===== src/rtl/vu_pkg.sv =====
// vu_pkg: shared state encoding, channel constants and defaults for the VU meter blocks.
package vu_pkg;
  localparam int DATA_W_DEFAULT = 10;
  localparam logic CH_LEFT = 1'b0;
  localparam logic CH_RIGHT = 1'b1;
  typedef enum logic [1:0] {S_IDLE, S_START, S_WAIT, S_PUBLISH} state_t;
endpackage


===== src/rtl/vu_tick_div.sv =====
// vu_tick_div: enable-gated divider producing a one-cycle tick every DIV cycles.
module vu_tick_div #(
  parameter int DIV_W = 16,
  parameter int DIV = 1000
) (
  input  logic clk_in,
  input  logic reset,
  input  logic enable,
  output logic tick
);
  logic [DIV_W-1:0] cnt;
  assign tick = enable && cnt == DIV_W'(DIV - 1);
  always_ff @(posedge clk_in or negedge reset)
    if (!reset) cnt <= '0;
    else cnt <= (!enable || tick) ? '0 : cnt + 1'b1;
endmodule


===== src/rtl/vu_adc_sequencer.sv =====
// vu_adc_sequencer: schedules left/right ADC conversions per sample tick and publishes the pair.
module vu_adc_sequencer
  import vu_pkg::*;
#(
  parameter int DIV_W = 16,
  parameter int SAMPLE_DIV = 1000,
  parameter int DATA_W = DATA_W_DEFAULT,
  parameter int TIMEOUT = 255
) (
  input  logic              clk_in,
  input  logic              reset,
  input  logic              enable,
  input  logic              clear_err,
  output logic              adc_start,
  output logic              adc_ch,
  input  logic              adc_done,
  input  logic [DATA_W-1:0] adc_data,
  output logic [DATA_W-1:0] left_level,
  output logic [DATA_W-1:0] right_level,
  output logic              level_valid,
  output logic              timeout_err,
  output logic              overrun_err
);
  state_t state, state_n;
  logic tick, done_ok, timed_out, adv;
  logic [7:0] wd;
  vu_tick_div #(.DIV_W(DIV_W), .DIV(SAMPLE_DIV)) u_div (
    .clk_in(clk_in),
    .reset(reset),
    .enable(enable),
    .tick(tick)
  );
  assign done_ok = state == S_WAIT && adc_done;
  // a done in the watchdog-limit cycle takes priority over the abort
  assign timed_out = state == S_WAIT && !adc_done && wd == 8'(TIMEOUT);
  assign adv = done_ok || timed_out;
  always_comb begin
    adc_start = state == S_START;
    level_valid = state == S_PUBLISH;
    state_n = state == S_IDLE  ? (tick ? S_START : S_IDLE) :
              state == S_START ? S_WAIT :
              state == S_WAIT  ? (adv ? (adc_ch == CH_LEFT ? S_START : S_PUBLISH) : S_WAIT) :
              S_IDLE;
  end
  always_ff @(posedge clk_in or negedge reset)
    if (!reset) begin
      state <= S_IDLE;
      adc_ch <= CH_LEFT;
      wd <= '0;
      left_level <= '0;
      right_level <= '0;
      timeout_err <= 1'b0;
      overrun_err <= 1'b0;
    end else begin
      state <= state_n;
      adc_ch <= (state == S_IDLE && tick) ? CH_LEFT : (adv && adc_ch == CH_LEFT) ? CH_RIGHT : adc_ch;
      wd <= state == S_START ? '0 : state == S_WAIT ? wd + 8'd1 : wd;
      if (done_ok && adc_ch == CH_LEFT) left_level <= adc_data;
      if (done_ok && adc_ch == CH_RIGHT) right_level <= adc_data;
      timeout_err <= timed_out || (timeout_err && !clear_err);
      overrun_err <= (tick && state != S_IDLE) || (overrun_err && !clear_err);
    end
endmodule


===== config.mk =====
export PLATFORM = ihp-sg13g2
export DESIGN_NAME = vu_adc_sequencer
export DESIGN_NICKNAME = d
export VERILOG_FILES = /design/src/rtl/vu_pkg.sv /design/src/rtl/vu_tick_div.sv /design/src/rtl/vu_adc_sequencer.sv
export SDC_FILE = /design/constraint.sdc
export NUM_CORES = 1
export LEC_CHECK = 0
export BUFFER_PORTS_ARGS = -buffer_cell sg13g2_buf_2
export CORE_MARGIN = 20
export CORE_UTILIZATION = 49
export CTS_CLUSTER_SIZE = 5
export DETAILED_ROUTE_END_ITERATION = 12
export PLACE_DENSITY = 0.72
export SYNTH_ARGS = -nofsm -noshare
export SYNTH_HDL_FRONTEND = slang
export SYNTH_SLANG_ARGS = --single-unit

===== constraint.sdc =====
create_clock -name clk_in -period 2.3 [get_ports clk_in]
set_clock_uncertainty 0.2 [all_clocks]
set_input_delay 0.115 -clock clk_in [delete_from_list [all_inputs] [get_ports clk_in]]
set_output_delay 0.115 -clock clk_in [all_outputs]
set_load 0.02 [all_outputs]

===== ihp-sg13g2_excerpts/config.mk =====
# Some lines of ihp-sg13g2/config.mk
# The design's config.mk overrides what is set with ?=.
export DONT_USE_CELLS += \
sg13g2_lgcp_1 \
sg13g2_sighold \
sg13g2_slgcp_1 \
sg13g2_dfrbp_2
export IO_PLACER_V ?= Metal2
export IO_PLACER_H ?= Metal3
export MIN_ROUTING_LAYER    ?= Metal2
export MAX_ROUTING_LAYER    ?= Metal5

===== ihp-sg13g2_excerpts/tech.lef =====
# Some lines of ihp-sg13g2/lef/sg13g2_tech.lef
LAYER Metal1
  TYPE ROUTING ;
  DIRECTION HORIZONTAL ;
  PITCH 0.42 ;
  WIDTH 0.16 ;
END Metal1
LAYER Metal2
  TYPE ROUTING ;
  DIRECTION VERTICAL ;
  PITCH 0.48 ;
  WIDTH 0.20 ;
END Metal2
LAYER Metal3
  TYPE ROUTING ;
  DIRECTION HORIZONTAL ;
  PITCH 0.42 ;
  WIDTH 0.20 ;
END Metal3
LAYER Metal4
  TYPE ROUTING ;
  DIRECTION VERTICAL ;
  PITCH 0.48 ;
  WIDTH 0.20 ;
END Metal4
LAYER Metal5
  TYPE ROUTING ;
  DIRECTION HORIZONTAL ;
  PITCH 0.42 ;
  WIDTH 0.20 ;
END Metal5
# Some lines of ihp-sg13g2/lef/sg13g2_stdcell.lef
SITE CoreSite
  CLASS CORE ;
  SIZE 0.48 BY 3.78 ;
END CoreSite

===== ihp-sg13g2_excerpts/setRC.tcl =====
# Some lines of ihp-sg13g2/setRC.tcl
# Resistance in kohm and capacitance in pF, per um of wire. Final timing uses extracted values instead.
set_layer_rc -layer Metal2 -resistance 2.53519E-03 -capacitance 1.69121E-04
set_layer_rc -layer Metal3 -resistance 1.54329E-03 -capacitance 1.82832E-04
set_layer_rc -layer Metal4 -resistance 6.31424E-04 -capacitance 1.66454E-04
set_layer_rc -layer Metal5 -resistance 6.84051E-04 -capacitance 8.57431E-05
set_wire_rc -signal -resistance 2.07259E-03 -capacitance 1.73072E-04
set_wire_rc -clock -resistance 2.48603E-03 -capacitance 1.44812E-04

===== ihp-sg13g2_excerpts/cells.lib =====
/* Excerpt of the cell library that the flow read, with its values unchanged. It holds, for a
   selection of cell families, the type with the most total area after synthesis of run 1. It also
   covers part of the worst setup path after synthesis of run 1. Some of that path's arcs have their
   delay table, in full. Further tables are examples, with their first few index points only.
   Everything else is left out. */
/* ihp-sg13g2/lib/sg13g2_stdcell_typ_1p20V_25C.lib */
library (sg13g2_stdcell_typ_1p20V_25C) {
  delay_model : table_lookup;
  capacitive_load_unit (1,pf);
  leakage_power_unit : "1pW";
  time_unit : "1ns";
  voltage_unit : "1V";
  nom_temperature : 25;
  nom_voltage : 1.2;
  operating_conditions (sg13g2_stdcell_typ_1p20V_25C) {
    process : 1;
    temperature : 25;
    voltage : 1.2;
  }
  lu_table_template (TIMING_DELAY_7x7ds1) {
    variable_1 : input_net_transition;
    variable_2 : total_output_net_capacitance;
  }
  power_lut_template (passive_POWER_7x1ds1) {
    variable_1 : input_transition_time;
  }
  cell (sg13g2_a21oi_1) {
    area : 9.072;
    pin (Y) {
      direction : "output";
      function : "!((A1*A2)+B1)";
      timing () {
        related_pin : "A1";
        timing_sense : negative_unate;
        timing_type : combinational;
        cell_fall (TIMING_DELAY_7x7ds1) {
          index_1 ("0.0186, 0.0966, 0.174, 0.3294, 0.6408, 1.263, 2.5074");
          index_2 ("0.001, 0.0234, 0.039, 0.0648, 0.108, 0.18, 0.3");
          values ( \
            "0.0394872, 0.134277, 0.198303, 0.303911, 0.480465, 0.77393, 1.26324", \
            "0.0686326, 0.176287, 0.240891, 0.346468, 0.522885, 0.816986, 1.30587", \
            "0.0868663, 0.213236, 0.281434, 0.38842, 0.564757, 0.85844, 1.34795", \
            "0.112125, 0.271752, 0.351187, 0.467424, 0.647851, 0.941855, 1.43065", \
            "0.147382, 0.359059, 0.459309, 0.598676, 0.801644, 1.10879, 1.59943", \
            "0.194549, 0.483526, 0.615471, 0.796653, 1.04631, 1.40214, 1.92879", \
            "0.256659, 0.649864, 0.832757, 1.07519, 1.40579, 1.85542, 2.48437" \
          );
        }
      }
    }
    pin (A1) {
      direction : "input";
      capacitance : 0.00301392;
    }
    pin (A2) {
      direction : "input";
      capacitance : 0.00304949;
    }
    pin (B1) {
      direction : "input";
      capacitance : 0.00287829;
    }
  }
  cell (sg13g2_dfrbpq_1) {
    area : 48.9888;
    cell_leakage_power : 510.516;
    pin (Q) {
      direction : "output";
      function : "IQ";
    }
    pin (CLK) {
      direction : "input";
      capacitance : 0.00276968;
      internal_power () {
        rise_power (passive_POWER_7x1ds1) {
          index_1 ("0.0186, 0.0966");
          values ( \
            "0.0110468, 0.0106605" \
          );
        }
      }
    }
    pin (D) {
      direction : "input";
      capacitance : 0.00141962;
    }
    pin (RESET_B) {
      direction : "input";
      capacitance : 0.00508666;
    }
    ff (IQ,IQN) {
      clear : "RESET_B'";
      clocked_on : "CLK";
      next_state : "D";
    }
  }
  cell (sg13g2_mux2_1) {
    area : 18.144;
    cell_leakage_power : 246.339;
    pin (X) {
      direction : "output";
      function : "(!S*A0)+(S*A1)";
    }
    pin (A0) {
      direction : "input";
      capacitance : 0.00278055;
    }
    pin (A1) {
      direction : "input";
      capacitance : 0.00288461;
    }
    pin (S) {
      direction : "input";
      capacitance : 0.00505031;
    }
  }
  cell (sg13g2_nand4_1) {
    area : 10.8864;
    pin (Y) {
      direction : "output";
      function : "!(A*B*C*D)";
      timing () {
        related_pin : "D";
        timing_sense : negative_unate;
        timing_type : combinational;
        cell_fall (TIMING_DELAY_7x7ds1) {
          index_1 ("0.0186, 0.0966, 0.174, 0.3294, 0.6408, 1.263, 2.5074");
          index_2 ("0.001, 0.0234, 0.039, 0.0648, 0.108, 0.18, 0.3");
          values ( \
            "0.0829563, 0.26089, 0.383439, 0.585524, 0.924268, 1.4886, 2.429", \
            "0.108794, 0.289985, 0.412895, 0.615797, 0.954387, 1.51909, 2.45905", \
            "0.1265, 0.313436, 0.436884, 0.639755, 0.978807, 1.54337, 2.48389", \
            "0.15249, 0.354015, 0.480567, 0.684932, 1.02435, 1.58912, 2.53059", \
            "0.187634, 0.422377, 0.557601, 0.77073, 1.11463, 1.68012, 2.62139", \
            "0.228723, 0.531543, 0.685669, 0.918641, 1.28188, 1.86062, 2.80524", \
            "0.284925, 0.693449, 0.885356, 1.15815, 1.56272, 2.18255, 3.1595" \
          );
        }
      }
    }
    pin (A) {
      direction : "input";
      capacitance : 0.00287103;
    }
    pin (B) {
      direction : "input";
      capacitance : 0.00301034;
    }
    pin (C) {
      direction : "input";
      capacitance : 0.00302907;
    }
    pin (D) {
      direction : "input";
      capacitance : 0.00299934;
    }
  }
  cell (sg13g2_nor2_1) {
    area : 7.2576;
    cell_leakage_power : 82.9235;
    pin (Y) {
      direction : "output";
      function : "!(A+B)";
    }
    pin (A) {
      direction : "input";
      capacitance : 0.00304068;
    }
    pin (B) {
      direction : "input";
      capacitance : 0.00291906;
    }
  }
  cell (sg13g2_nor4_2) {
    area : 21.7728;
    pin (Y) {
      direction : "output";
      function : "!(A+B+C+D)";
      timing () {
        related_pin : "A";
        timing_sense : negative_unate;
        timing_type : combinational;
        cell_rise (TIMING_DELAY_7x7ds1) {
          index_1 ("0.0186, 0.0966, 0.174, 0.3294, 0.6408, 1.263, 2.5074");
          index_2 ("0.001, 0.0468, 0.078, 0.1296, 0.216, 0.36, 0.6");
          values ( \
            "0.111204, 0.386114, 0.570494, 0.875226, 1.38517, 2.23498, 3.65122", \
            "0.13666, 0.41212, 0.597162, 0.9026, 1.41326, 2.26325, 3.67965", \
            "0.153314, 0.431654, 0.616906, 0.92241, 1.43355, 2.28362, 3.69974", \
            "0.175937, 0.465974, 0.651832, 0.95763, 1.47227, 2.31937, 3.73643", \
            "0.202236, 0.523651, 0.715443, 1.02435, 1.53574, 2.3867, 3.80406", \
            "0.226634, 0.61119, 0.819002, 1.14323, 1.66535, 2.51877, 3.93516", \
            "0.251214, 0.738489, 0.981652, 1.3404, 1.89618, 2.77534, 4.20275" \
          );
        }
      }
    }
    pin (A) {
      direction : "input";
      capacitance : 0.00575888;
    }
    pin (B) {
      direction : "input";
      capacitance : 0.00571716;
    }
    pin (C) {
      direction : "input";
      capacitance : 0.00567206;
    }
    pin (D) {
      direction : "input";
      capacitance : 0.00553397;
    }
  }
  cell (sg13g2_xnor2_1) {
    area : 14.5152;
    cell_leakage_power : 194.767;
    pin (Y) {
      direction : "output";
      function : "!(A^B)";
    }
    pin (A) {
      direction : "input";
      capacitance : 0.00562179;
    }
    pin (B) {
      direction : "input";
      capacitance : 0.00508831;
    }
  }
}

==> After elaboration in Yosys (flattened, before gate mapping) <==
Cells that the tools add are included.
{ "word_totals": {"register_bits": 49, "output_inout_bits": 25, "wordCells": 49, "in_bits": 15} }
{ "classes": {"eq_ne": 5, "mux": 11, "n_addsub": 2, "reduce_logical": 22, "n_bitwise": 1} }
{ "op_table": {"columns": ["operator", "n"], "rows": [
  ["16-bit by 1-bit adder with 16-bit output, second input constant", 1],
  ["16-bit by 10-bit equality test with 1-bit output, second input constant", 1],
  ["16-bit two-way mux", 1],
  ["8-bit two-way mux", 2],
  ["1-bit logical AND", 11],
  ["2-bit two-way mux", 5],
  ["8-bit by 1-bit adder with 8-bit output, second input constant", 1],
  ["8-bit equality test, second input constant", 1],
  ["2-bit nonzero test", 3],
  ["2-bit equality test, second input constant", 2],
  ["1-bit logical OR", 4],
  ["1-bit logical NOT", 3],
  ["1-bit two-way mux", 3],
  ["2-bit by 1-bit equality test with 1-bit output, second input constant", 1],
  ["2-bit logical NOT", 1],
  ["1-bit NOT", 1]
]} }

==> Depth between registers and ports, before layout <==
Gate-level depths: netlist of run 1.
{ "depth": {"word_depth": 8, "ltp_mapped": 6, "depth_no_buf": 4} }

==> Hierarchy <==
A second synthesis of run 1 with hierarchy kept.
{ "unflattened": {"hier_cells": 224, "hier_area_um2": 4340.0} }
{ "by_module_without_submodules": {"columns": ["mod", "instances", "seq_area_each_um2", "cells_each", "area_per_inst_um2"], "rows": [
  ["vu_adc_sequencer", 1, 1616.6, 134, 2703.4],
  ["vu_tick_div", 1, 783.8, 90, 1636.6]
]} }

==> Worst setup path after synthesis of run 1 <==
OpenSTA, ideal clock, no wires.
{ "synth_timing": {"path_type": "register to register", "start": "register u_div.cnt[0]", "end": "register u_div.cnt[15]", "n_path_buf": 0, "required_time_ns": 1.972, "stages_incl_launch_ff": 5, "path_slack_ns": 1.083, "period_less_slack_ns": 1.217, "arrival_ns": 0.889, "setup_time_ns": 0.128, "path_cell_list": "dfrbpq_1 > nand4_1 > nor4_2 > a21o_1 > a21oi_1"} }
{ "synth_between": {"elab_chain_len": 4, "elab_cells_between_ends": 5, "classes_between": "add/sub: 1; eq/ne: 1; mux: 1; reduce/logical: 2"} }
{ "synth_lines": {"columns": ["element", "line", "rtl"], "rows": [
  ["from (decl)", "vu_tick_div.sv:11", "logic [DIV_W-1:0] cnt;"],
  ["from (signal assigned)", "vu_tick_div.sv:15", "else cnt <= (!enable || tick) ? '0 : cnt + 1'b1;"],
  ["branches (longest 3 deep; another with 16-bit by 1-bit adder with 16-bit output)", null, null],
  ["16-bit two-way mux *", "vu_tick_div.sv:15", null]
]} }
Every way passes the cells marked *.
A chain may end at the register's enable or synchronous reset.

==> Worst setup path in the final report of run 1 <==
{ "layout_timing": {"start": "register u_div.cnt[0]", "end": "register u_div.cnt[10]"} }
The elaborated chain is that of the path after synthesis.

==> The excerpt's cells in the synthesized netlist of run 1 <==
{ "synth_cells_by_type": {"columns": ["lib_cell", "n", "total_area_um2"], "rows": [
  ["dfrbpq_1", 49, 2400.5],
  ["mux2_1", 23, 417.3],
  ["nor2_1", 22, 159.7],
  ["xnor2_1", 9, 130.6],
  ["nand4_1", 8, 87.1],
  ["a21oi_1", 7, 63.5],
  ["nor4_2", 1, 21.8],
  ["types not in the excerpt (20)", 92, 872.7],
  ["all cells", 211, 4153.1]
]} }

==> Cell delays on the worst setup path before layout of run 1 <==
OpenSTA, ideal clock, no wires.
{ "synth_path_start": {"path_type": "register to register", "launch_clock_arrival_ns": 0.0000} }
{ "synth_path_arcs": {"columns": ["lib_cell", "arc", "edge_in_out", "in_slew_ns", "output_load_pF", "cell_delay_ns", "out_arrival_ns"], "rows": [
  ["dfrbpq_1", "CLK -> Q", "rise -> rise", 0.0000, 0.0200, 0.2025, 0.2025],
  ["nand4_1", "D -> Y", "rise -> fall", 0.0900, 0.0208, 0.2665, 0.4690],
  ["nor4_2", "A -> Y", "fall -> rise", 0.2580, 0.0111, 0.2281, 0.6971],
  ["a21o_1", "A2 -> X", "rise -> rise", 0.1669, 0.0030, 0.1463, 0.8434],
  ["a21oi_1", "A1 -> Y", "rise -> fall", 0.0310, 0.0014, 0.0460, 0.8894]
]} }
{ "synth_capture": {"arrival_ns": 0.8894, "required_time_ns": 1.9722, "path_slack_ns": 1.0828} }

==> results of run 1 <==
-- worst min-delay path by stage --
stage / slack (ns) / to / depth (start not counted) / start
floorplan: 0.01 / adc_ch / 0 / reset
global placement: 0.08 / timeout_err / 2 / timeout_err
detailed placement: 0.08 / overrun_err / 2 / overrun_err
CTS: 0.10 / overrun_err / 2 / overrun_err
global route: 0.12 / overrun_err / 2 / overrun_err
finish: 0.1 / overrun_err / 2 / overrun_err
-- synth_stat cells, types with 4 or more instances --
cell,number,share of area [%]
a21o_1,4,1.2
a21oi_1,7,1.5
dfrbpq_1,49,58
inv_1,7,0.92
mux2_1,23,10
nand2_1,13,2.3
nand2b_1,4,0.87
nand3_1,13,2.8
nand4_1,8,2.1
nor2_1,22,3.8
nor3_1,6,1.3
o21ai_1,14,3.1
xnor2_1,9,3.1
xor2_1,6,2.1
-- placed cells by master, fill, tap and decap left out, drive strengths merged, types with 6 or more instances in the layout --
cell type     n
inv          16
nor3          6
o21ai        14
mux2         23
xnor2         9
nand3        13
dlygate4sd3  14
nand2        13
nand4         8
xor2          6
nor2         22
buf          63
dfrbpq       49
a21oi         7
-- layout make-up --
cell class,instances,area share (%)
Inverter,9,1.06
Sequential cell,49,48.6
Clock inverter,7,0.771
Multi-Input combinational cell,146,33.0
Timing Repair Buffer,68,14.0
Clock buffer,9,2.64
-- stage by stage --
stage	setup WS, ns	power, uW
after floorplan	1.08	1660
after global placement	0.890	1810
after detailed placement	0.849	1820
after CTS	0.839	2170
after global routing	0.723	2250
final	0.839	2160
-- power by group --
group,total [uW],internal [uW],switching (uW)
clock network,334,153,181
logic,422,189,233
registers,1400,1330,68.2
total,2160,1670,482
-- cell families (layout without fill, tap and decap cells) --
group,Yosys count,after routing
and+or+nand+nor,82,82
AOI/OAI and AO/OA,26,26
xor gates and xnor gates,15,15
muxes,23,23
buffers and inverters,16,93
DFF,49,49
-- critical path, cell delays in order (launching register included) --
cell	delay [ns]
dfrbpq_1	0.24
nand3_1	0.16
or4_1	0.19
o21ai_1	0.26
buf_1	0.22
nor2_1	0.07
-- state kept, by name, indices dropped and copies added (netlist names) --
register     count
adc_ch           1
left_level      10
overrun_err      1
right_level     10
state            2
timeout_err      1
u_div.cnt       16
wd               8
-- repair_timing --
item                                    in CTS  in global routing
hold buffers                                14                  0
endpoints found under the setup margin       0                  0
endpoints found under the hold margin       35                  0
gates resized for setup                      0                  0
-- metal layers --
metal | GRT usage (%) | share of wire, %
Metal5 | 0 | 0
Metal4 | 0 | 0.28
Metal2 | 14.0 | 59
Metal3 | 8.78 | 41
==> results.sh, run 1 <==
export IMPL_global_route_usage_total_pct=5.52
export IMPL_multi_input_area_um2=1630
export IMPL_drv_fanout=0
export IMPL_layout_worst_path_cycle_share_pct=63.5
export IMPL_drt_pass1_iterations=4
export IMPL_global_route_wire_length_before_repair_um=10700
export IMPL_leakage_dissipation_uw=0.218
export IMPL_post_synth_and_or_nand_nor_area_fraction_pct=17.9
export IMPL_dpl_instance_area_um2=4550
export IMPL_multiplexer_fraction_of_the_synthesized_cell_area_pct=10.0
export IMPL_detail_route_wirelength_metal2_um=3970
export IMPL_route_detailed_drc=0
export IMPL_gpl_final_weighted_congestion=0.477
export IMPL_critical_path_required_ns=2.21
export IMPL_max_freq_mhz=684
export IMPL_fp_dieW_um=132
export IMPL_critPathMaxFanout=7
export IMPL_effective_utilization_at_floorplan_pct=52.1
export IMPL_ir_worst_vdd_mv=5.24
export IMPL_max_cap_check_violation_count=0
export IMPL_clock_sink_count=49
export IMPL_portion_of_the_post_synthesis_area_used_by_sequential_elements_pct=57.8
export IMPL_rr_endpoint="u_div.cnt[10]"
export IMPL_slew_limit_headroom_pct=85.4
export IMPL_via_count_of_the_first_global_routing_pass=1718
export IMPL_ys_flop_type="dfrbpq_1"
export IMPL_place_detailed_instances=258
export IMPL_cts_tree="built"
export IMPL_maximum_number_of_pins_on_one_net_before_global_route_repair=9
export IMPL_detailed_route_via_count=1677
export IMPL_netlist_cell_type_count=27
export IMPL_timing_max_transition_violations_final=0
export IMPL_y_dimension_of_the_die_um=132
export IMPL_postSynthCellCount=211
export IMPL_ys_ff_latch=49
export IMPL_final_area_um2=4940
export IMPL_dr_first_iter_drc_count=87
export IMPL_tritoncts_buffer_count=9
export IMPL_synth_xor_area_share_pct=5.24
export IMPL_ioPinCount=40
export IMPL_placementRows=23
export IMPL_postCtsSetupRepairBufs=0
export IMPL_hold_path_class="reg2reg"
export IMPL_worstSetupPathType="reg2reg"
export IMPL_fin_crit_ns=1.46
export IMPL_antenna_diode_count=0
export IMPL_route_metal4_wl_um=19
export IMPL_area_overhead_vs_synth_pct=19.0
export IMPL_hpwlAfterDp_um=5040
export IMPL_clk_pin_slew_ns=0.05
export IMPL_drive_gt1_share_pct=17.7
export IMPL_setup_viol=0
export IMPL_cp_startpoint="u_div.cnt[0]"
export IMPL_cts_path_max_buffers=2
export IMPL_r2r_worst_path_cells=5
export IMPL_hold_viol_final=0
export IMPL_p_per_area_nw_per_um2=436
export IMPL_metal3RoutedLength_um=2770
export IMPL_ff_latch_area_um2=2400
export IMPL_totalNegativeSetupSlack_ns=0
export IMPL_route_final_wire_length_um=6760
export IMPL_syn_area_um2=4150
export IMPL_critical_path_reg2reg_startpoint="u_div.cnt[0]"
export IMPL_overflow=0
export IMPL_design_core_area_um2=7970
export IMPL_synth_area_per_cell_um2=19.7
export IMPL_post_layout_nonfiller_instances=288
export IMPL_die_area_um2=17400
export IMPL_reg_to_reg_slack_setup_ns=0.84
export IMPL_final_net_count=298
export IMPL_cts_root_buf="buf_4"
export IMPL_timing_worst_slew_pin_value_ns=0.367
export IMPL_n_tap_cell=0
export IMPL_n_fill_cell=395
export IMPL_ant_nets=0
export IMPL_synthesis_yosys_warnings=1
export IMPL_worst_skew_pair_late_latency_ns=0.23
export IMPL_status="finished, final reports clean"
export IMPL_mappedNetlistNets=226
export IMPL_rsz_0062_raised_after_global_routing="no"
export IMPL_compound_cell_area_share_of_the_yosys_netlist_pct=6.07
export IMPL_hold_ws_ns=0.0978
export IMPL_port_buffers=39
export IMPL_worst_setup_path_start_kind="flop"
export IMPL_cp_capture_point="u_div.cnt[10]"
export IMPL_combinational_family_with_the_most_area_after_synthesis="simple AND/OR/NAND/NOR gates"
export IMPL_routedWlPerCell_um=23.5
export IMPL_setup_crit_end_kind="flop"
export IMPL_initial_antenna_violation_count=0
export IMPL_fin_util_pct=62.0
export IMPL_avgViaCountPerCell=5.82
export IMPL_worstPathArrival_ns=1.38
export IMPL_htreeDepth=3
Power figures use the tool's default switching activity.
==> run 2: changes to the inputs <==
clock period = 1.55 ns   (was 2.3 ns; I/O delays follow)
==> run 2 against run 1 <==
Sequential power increased by 49%. Critical path type unchanged. Utilization increased by 0.43 points. Critical endpoint is now u_div.cnt[15]. Worst hold slack improved by 0.0037 ns.
==> results.sh, run 2 (same netlist as run 1, synthesis figures left out) <==
export IMPL_status="finished, final reports clean"
export IMPL_via_count_of_the_first_global_routing_pass=1735
export IMPL_postCtsHoldBufs=14
export IMPL_gpl_final_weighted_congestion=0.479
export IMPL_max_freq_mhz=717
export IMPL_n_fill_cell=414
export IMPL_postCtsSetupRepairBufs=0
export IMPL_setup_viol=0
export IMPL_avgViaCountPerCell=5.76
export IMPL_initial_antenna_violation_count=0
export IMPL_die_area_um2=17400
export IMPL_final_net_count=300
export IMPL_clock_sink_count=49
export IMPL_share_seq_of_total_power_pct=64.7
export IMPL_hold_path_class="reg2reg"
export IMPL_detailed_route_via_count=1671
export IMPL_routedWlPerCell_um=23.7
export IMPL_total_switching_power_uw=719
export IMPL_worst_skew_pair_late_latency_ns=0.23
export IMPL_dr_first_iter_drc_count=95
export IMPL_cts_root_buf="buf_4"
export IMPL_route_final_wire_length_um=6880
export IMPL_rsz_0062_raised_after_global_routing="no"
export IMPL_area_overhead_vs_synth_pct=19.8
export IMPL_power_switching_share_pct=22.4
export IMPL_timing_max_transition_violations_final=0
export IMPL_overflow=0
export IMPL_fp_dieW_um=132
export IMPL_p_comb_share_pct=19.9
export IMPL_cts_path_max_buffers=2
export IMPL_largest_register_ff_count=16
export IMPL_maximum_number_of_pins_on_one_net_before_global_route_repair=9
export IMPL_hpwlAfterDp_um=5210
export IMPL_layout_worst_path_cycle_share_pct=90.0
export IMPL_largestRegisters="u_div.cnt: 16 flops, left_level: 10 flops, right_level: 10 flops"
export IMPL_drive_gt1_share_pct=18.6
export IMPL_htreeDepth=3
export IMPL_hold_viol_final=0
export IMPL_global_route_usage_total_pct=5.77
export IMPL_cts_resized=0
export IMPL_drv_fanout=0
export IMPL_worstPathArrival_ns=1.30
export IMPL_p_per_area_nw_per_um2=645
export IMPL_cts_tree="built"
export IMPL_worstSetupPathType="reg2reg"
export IMPL_critPathMaxFanout=6
export IMPL_clockPowerShare_pct=15.4
export IMPL_tritoncts_buffer_count=9
export IMPL_clk_pin_slew_ns=0.05
export IMPL_setup_crit_end_kind="flop"
export IMPL_worst_setup_path_start_kind="flop"
export IMPL_port_buffers=39
export IMPL_design_core_area_um2=7970
export IMPL_timing_worst_slew_pin_value_ns=0.343
export IMPL_antenna_diode_count=0
export IMPL_slew_limit_headroom_pct=86.3
export IMPL_totalNegativeSetupSlack_ns=0
export IMPL_internal_power_uw=2490
export IMPL_y_dimension_of_the_die_um=132
export IMPL_global_route_wire_length_before_repair_um=11200
export IMPL_placementRows=23
export IMPL_drt_pass1_iterations=4
export IMPL_largest_register="u_div.cnt"
export IMPL_fin_crit_ns=1.40
export IMPL_hold_ws_ns=0.101
export IMPL_ant_nets=0
export IMPL_n_tap_cell=0
export IMPL_leakage_dissipation_uw=0.212
export IMPL_ioPinCount=40
export IMPL_critical_path_required_ns=1.45
export IMPL_mostFrequentLayoutCell="dfrbpq_1"
export IMPL_effective_utilization_at_floorplan_pct=52.1
export IMPL_route_detailed_drc=0
export IMPL_mostFrequentLayoutCells="49 x dfrbpq_1, 41 x buf_2, 23 x mux2_1"
export IMPL_ir_worst_vdd_mv=4.52
export IMPL_max_cap_check_violation_count=0
## run 2: worst paths after layout
check                              from        endpoint  slack [ns]  cells after the start
max                        u_div.cnt[0]   u_div.cnt[15]        0.15                      4
min                         overrun_err     overrun_err        0.10                      2
max reg2reg                u_div.cnt[0]   u_div.cnt[15]        0.15                      4
min reg2reg                 overrun_err     overrun_err        0.10                      2
max in group asynchronous         reset  right_level[8]        0.51                      4
min in group asynchronous         reset   u_div.cnt[15]        0.20                      2
## run 2: final cells by class
cell class	instances	area [um^2]	area share, %
clock buffers	9	131	2.62
clock inverters	7	38.1	0.766
inverters	9	52.6	1.06
multi-input cells	146	1630	32.7
flip-flops and latches	49	2400	48.2
repair buffers	70	726	14.6
## run 2: critical path, stage by stage (launching register included)
cell and delay [ns]:
dfrbpq_1 0.24, nand4_1 0.34, nor4_2 0.26, nand3_1 0.13
a21oi_1 0.10
## run 2: per-layer routing
layer   wire length, um  track usage, %
Metal2             4140            15.7
Metal3             2660            8.36
Metal4               79               0
Metal5                0               0
## run 2: power by group through the flow
| stage | combinational, uW | clock [uW] | sequential, uW |
|---|---|---|---|
| after global routing | 702 | 553 | 2090 |
| after global placement | 615 | 0 | 2090 |
| final | 638 | 495 | 2080 |
| after CTS | 648 | 514 | 2070 |
| after floorplan | 317 | 0 | 2150 |
| after detailed placement | 622 | 0 | 2100 |
## run 2: through the flow
step | setup slack, ns | cells | area, um^2 | power (uW) | utilization [%]
floorplan | 0.333 | 211 | 4150 | 2470 | -
global placement | 0.187 | 260 | 4580 | 2700 | 57.5
detailed placement | 0.184 | 260 | 4580 | 2720 | 57.5
CTS | 0.161 | 290 | 4980 | 3240 | 62.4
global route | 0.0531 | 290 | 4980 | 3350 | 62.4
finish | 0.155 | 290 | 4980 | 3210 | 62.4
==> run 3: changes to the inputs <==
PLACE_DENSITY = 0.71   (was 0.72)
SLEW_MARGIN = 10   (was not set)
SYNTH_HIERARCHICAL = 1   (was not set)
==> run 3 against run 2 <==
Register-to-register slack improved by 0.05 ns. Final area rose by 3.2%. Critical path depth rose by 3. Non-clock buffer count rose by 5. Via count rose by 10%. Synthesized cell count rose by 6.2%. Power rose by 14%. Worst hold slack got worse by 0.0037 ns. Utilization fell by 1.9 points. Combinational power rose by 34%. Synthesized area rose by 4.5%. Clock power rose by 3%.
==> results.sh, run 3 <==
export IMPL_rsz_0062_raised_after_global_routing="no"
export IMPL_hold_path_class="reg2reg"
export IMPL_hold_ws_ns=0.0978
export IMPL_antenna_diode_count=0
export IMPL_htreeDepth=3
export IMPL_ys_top_cells_by_count="49 x dfrbpq_1, 21 x mux2_1, 16 x nand3_1"
export IMPL_internal_power_uw=2770
export IMPL_multiplexer_fraction_of_the_synthesized_cell_area_pct=8.78
export IMPL_max_cap_check_violation_count=0
export IMPL_cp_startpoint="u_div/cnt[6]"
export IMPL_avgViaCountPerCell=6.04
export IMPL_drt_pass1_iterations=4
export IMPL_worst_setup_path_start_kind="flop"
export IMPL_p_per_area_nw_per_um2=714
export IMPL_drive_gt1_share_pct=23.3
export IMPL_route_final_wire_length_um=7510
export IMPL_cp_capture_point="adc_ch"
export IMPL_mappedNetlistNets=239
export IMPL_synth_area_per_cell_um2=19.4
export IMPL_largest_register_ff_count=16
export IMPL_drv_fanout=0
export IMPL_global_route_usage_total_pct=5.93
export IMPL_yosysMostFrequentCell="dfrbpq_1"
export IMPL_ioPinCount=40
export IMPL_synthesis_yosys_warnings=4
export IMPL_max_freq_mhz=742
export IMPL_hold_path_startpoint="overrun_err"
export IMPL_final_net_count=315
export IMPL_largest_register="u_div/cnt"
export IMPL_tritoncts_buffer_count=9
export IMPL_fp_dieW_um=134
export IMPL_synthDominantCellAreaShare_pct=55.3
export IMPL_share_seq_of_total_power_pct=62.9
export IMPL_routedWlPerCell_um=24.6
export IMPL_final_area_um2=5140
export IMPL_mostFrequentLayoutCells="49 x dfrbpq_1, 40 x buf_2, 21 x mux2_1"
export IMPL_total_switching_power_uw=899
export IMPL_worst_skew_pair_late_latency_ns=0.23
export IMPL_timing_max_transition_violations_final=0
export IMPL_global_route_wire_length_before_repair_um=11700
export IMPL_status="finished, final reports clean"
export IMPL_metal3RoutedLength_um=3160
export IMPL_maximum_number_of_pins_on_one_net_before_global_route_repair=9
export IMPL_cts_root_buf="buf_4"
export IMPL_critPathMaxFanout=4
export IMPL_placementRows=24
export IMPL_cts_path_max_buffers=2
export IMPL_hold_viol_final=0
export IMPL_post_synth_and_or_nand_nor_area_fraction_pct=21.3
export IMPL_via_count_of_the_first_global_routing_pass=1851
export IMPL_critical_path_reg2reg_startpoint="u_div/cnt[6]"
export IMPL_r2r_worst_path_cells=7
export IMPL_detail_route_wirelength_metal2_um=4210
export IMPL_rr_endpoint="adc_ch"
export IMPL_clockPowerShare_pct=13.9
export IMPL_leakage_dissipation_uw=0.239
export IMPL_initial_antenna_violation_count=0
export IMPL_ir_worst_vdd_mv=5.68
export IMPL_die_area_um2=18000
export IMPL_synthTopCellsByArea="dfrbpq_1 55%, mux2_1 8.8%, xnor2_1 4.0%, nand3_1 3.3%, nor4_2 3.0%"
export IMPL_clk_pin_slew_ns=0.05
export IMPL_area_overhead_vs_synth_pct=18.4
export IMPL_ys_ff_latch=49
export IMPL_syn_area_um2=4340
export IMPL_largestRegisters="u_div/cnt: 16 flops, left_level: 10 flops, right_level: 10 flops"
export IMPL_setup_crit_end_kind="flop"
export IMPL_clock_sink_count=49
export IMPL_y_dimension_of_the_die_um=134
export IMPL_ys_flop_type="dfrbpq_1"
export IMPL_effective_utilization_at_floorplan_pct=51.1
export IMPL_totalNegativeSetupSlack_ns=0
export IMPL_compound_cell_area_share_of_the_yosys_netlist_pct=4.97
export IMPL_mostFrequentLayoutCell="dfrbpq_1"
export IMPL_design_core_area_um2=8490
export IMPL_power_switching_share_pct=24.5
export IMPL_dr_first_iter_drc_count=84
export IMPL_combinational_family_with_the_most_area_after_synthesis="simple AND/OR/NAND/NOR gates"
export IMPL_detailed_route_via_count=1842
export IMPL_synth_xor_area_share_pct=5.02
export IMPL_n_tap_cell=0
export IMPL_fin_crit_ns=1.35
export IMPL_portion_of_the_post_synthesis_area_used_by_sequential_elements_pct=55.3
export IMPL_netlist_cell_type_count=31
export IMPL_port_buffers=39
export IMPL_reg_to_reg_slack_setup_ns=0.20
export IMPL_route_detailed_drc=0
export IMPL_critical_path_required_ns=1.47
export IMPL_setup_viol=0
export IMPL_ant_nets=0
export IMPL_synth_top_cell_by_area="dfrbpq_1"
export IMPL_dpl_instance_area_um2=4740
export IMPL_gpl_final_weighted_congestion=0.480
export IMPL_timing_worst_slew_pin_value_ns=0.248
export IMPL_worstPathArrival_ns=1.27
export IMPL_route_metal4_wl_um=134
export IMPL_slew_limit_headroom_pct=90.1
export IMPL_layout_worst_path_cycle_share_pct=87.0
export IMPL_postSynthCellCount=224
export IMPL_p_comb_share_pct=23.2
export IMPL_overflow=0
export IMPL_cts_tree="built"
export IMPL_worstSetupPathType="reg2reg"
export IMPL_hpwlAfterDp_um=5430
==> run 3: changes by cell type after synthesis, sizes merged, moves of 3 or more <==
cell   previous run  this run
nand3            13        16
nor2             22        19
a21o              4         1
inv               9        14
buf               7        10
xor2              6         3
nand2            13        16
nor3              6        12
xnor2             9        12
==> run 3: critical path: stages, from the launching register on <==
cell and delay, ns:
dfrbpq_1 0.24, nand3_1 0.15, nor3_1 0.14, nand2_1 0.07, nor3_1 0.18, nand2_1 0.10, a21oi_1 0.09, o21ai_1 0.06
==> run 3: area by class of cell <==
cell class	count	area, um^2
clock buffer	9	131
sequential	49	2400
timing repair buffer	75	751
fill	437	3350
multi-input combinational	151	1740
clock inverter	7	38.1
inverter	14	78.0
==> run 3: power by group through the flow <==
stage               Sequential, uW  Clock [uW]  Combinational [uW]
floorplan                     2450           0                 344
global placement              2330           0                 805
detailed placement            2330           0                 825
CTS                           2310         529                 854
global route                  2330         574                 919
finish                        2310         510                 852
==> run 3: worst min-delay path by stage <==
stage / endpoint / slack (ns) / depth (start not counted)
floorplan: overrun_err / -0.04 / 1
global placement: overrun_err / 0.04 / 2
detailed placement: timeout_err / 0.04 / 2
CTS: overrun_err / 0.10 / 2
global route: timeout_err / 0.12 / 2
finish: overrun_err / 0.1 / 2
==> run 3: logic make-up after synthesis <==
| kind of cell | Yosys count |
|---|---|
| buffers and inverters | 24 |
| multiplexers | 21 |
| AND/OR/NAND/NOR | 92 |
| flip-flops | 49 |
| AO/OA/AOI/OAI | 23 |
| XOR/XNOR | 15 |
==> run 3: layer usage <==
metal | share of wire (%) | global-route usage (%) | vias to the layer above
Metal5 | 0 | 0 | -
Metal4 | 1.8 | 0 | 0
Metal3 | 42 | 8.62 | 34
Metal2 | 56 | 16.1 | 838
Metal1 | - | - | 970
==> run 3: per-stage QoR <==
step	setup WS, ns	utilization, %	instances	power [uW]
floorplan	0.278	-	224	2790
detailed placement	0.216	55.8	275	3150
global placement	0.264	55.8	275	3130
finish	0.202	60.5	305	3670
CTS	0.175	60.5	305	3690
global route	0.0807	60.5	305	3820
==> run 3: what timing repair did <==
| action | CTS | global route |
|---|---|---|
| setup buffers | 0 | 0 |
| resized for setup | 0 | 0 |
| hold endpoints to repair | 38 | 0 |
| hold buffers | 14 | 0 |
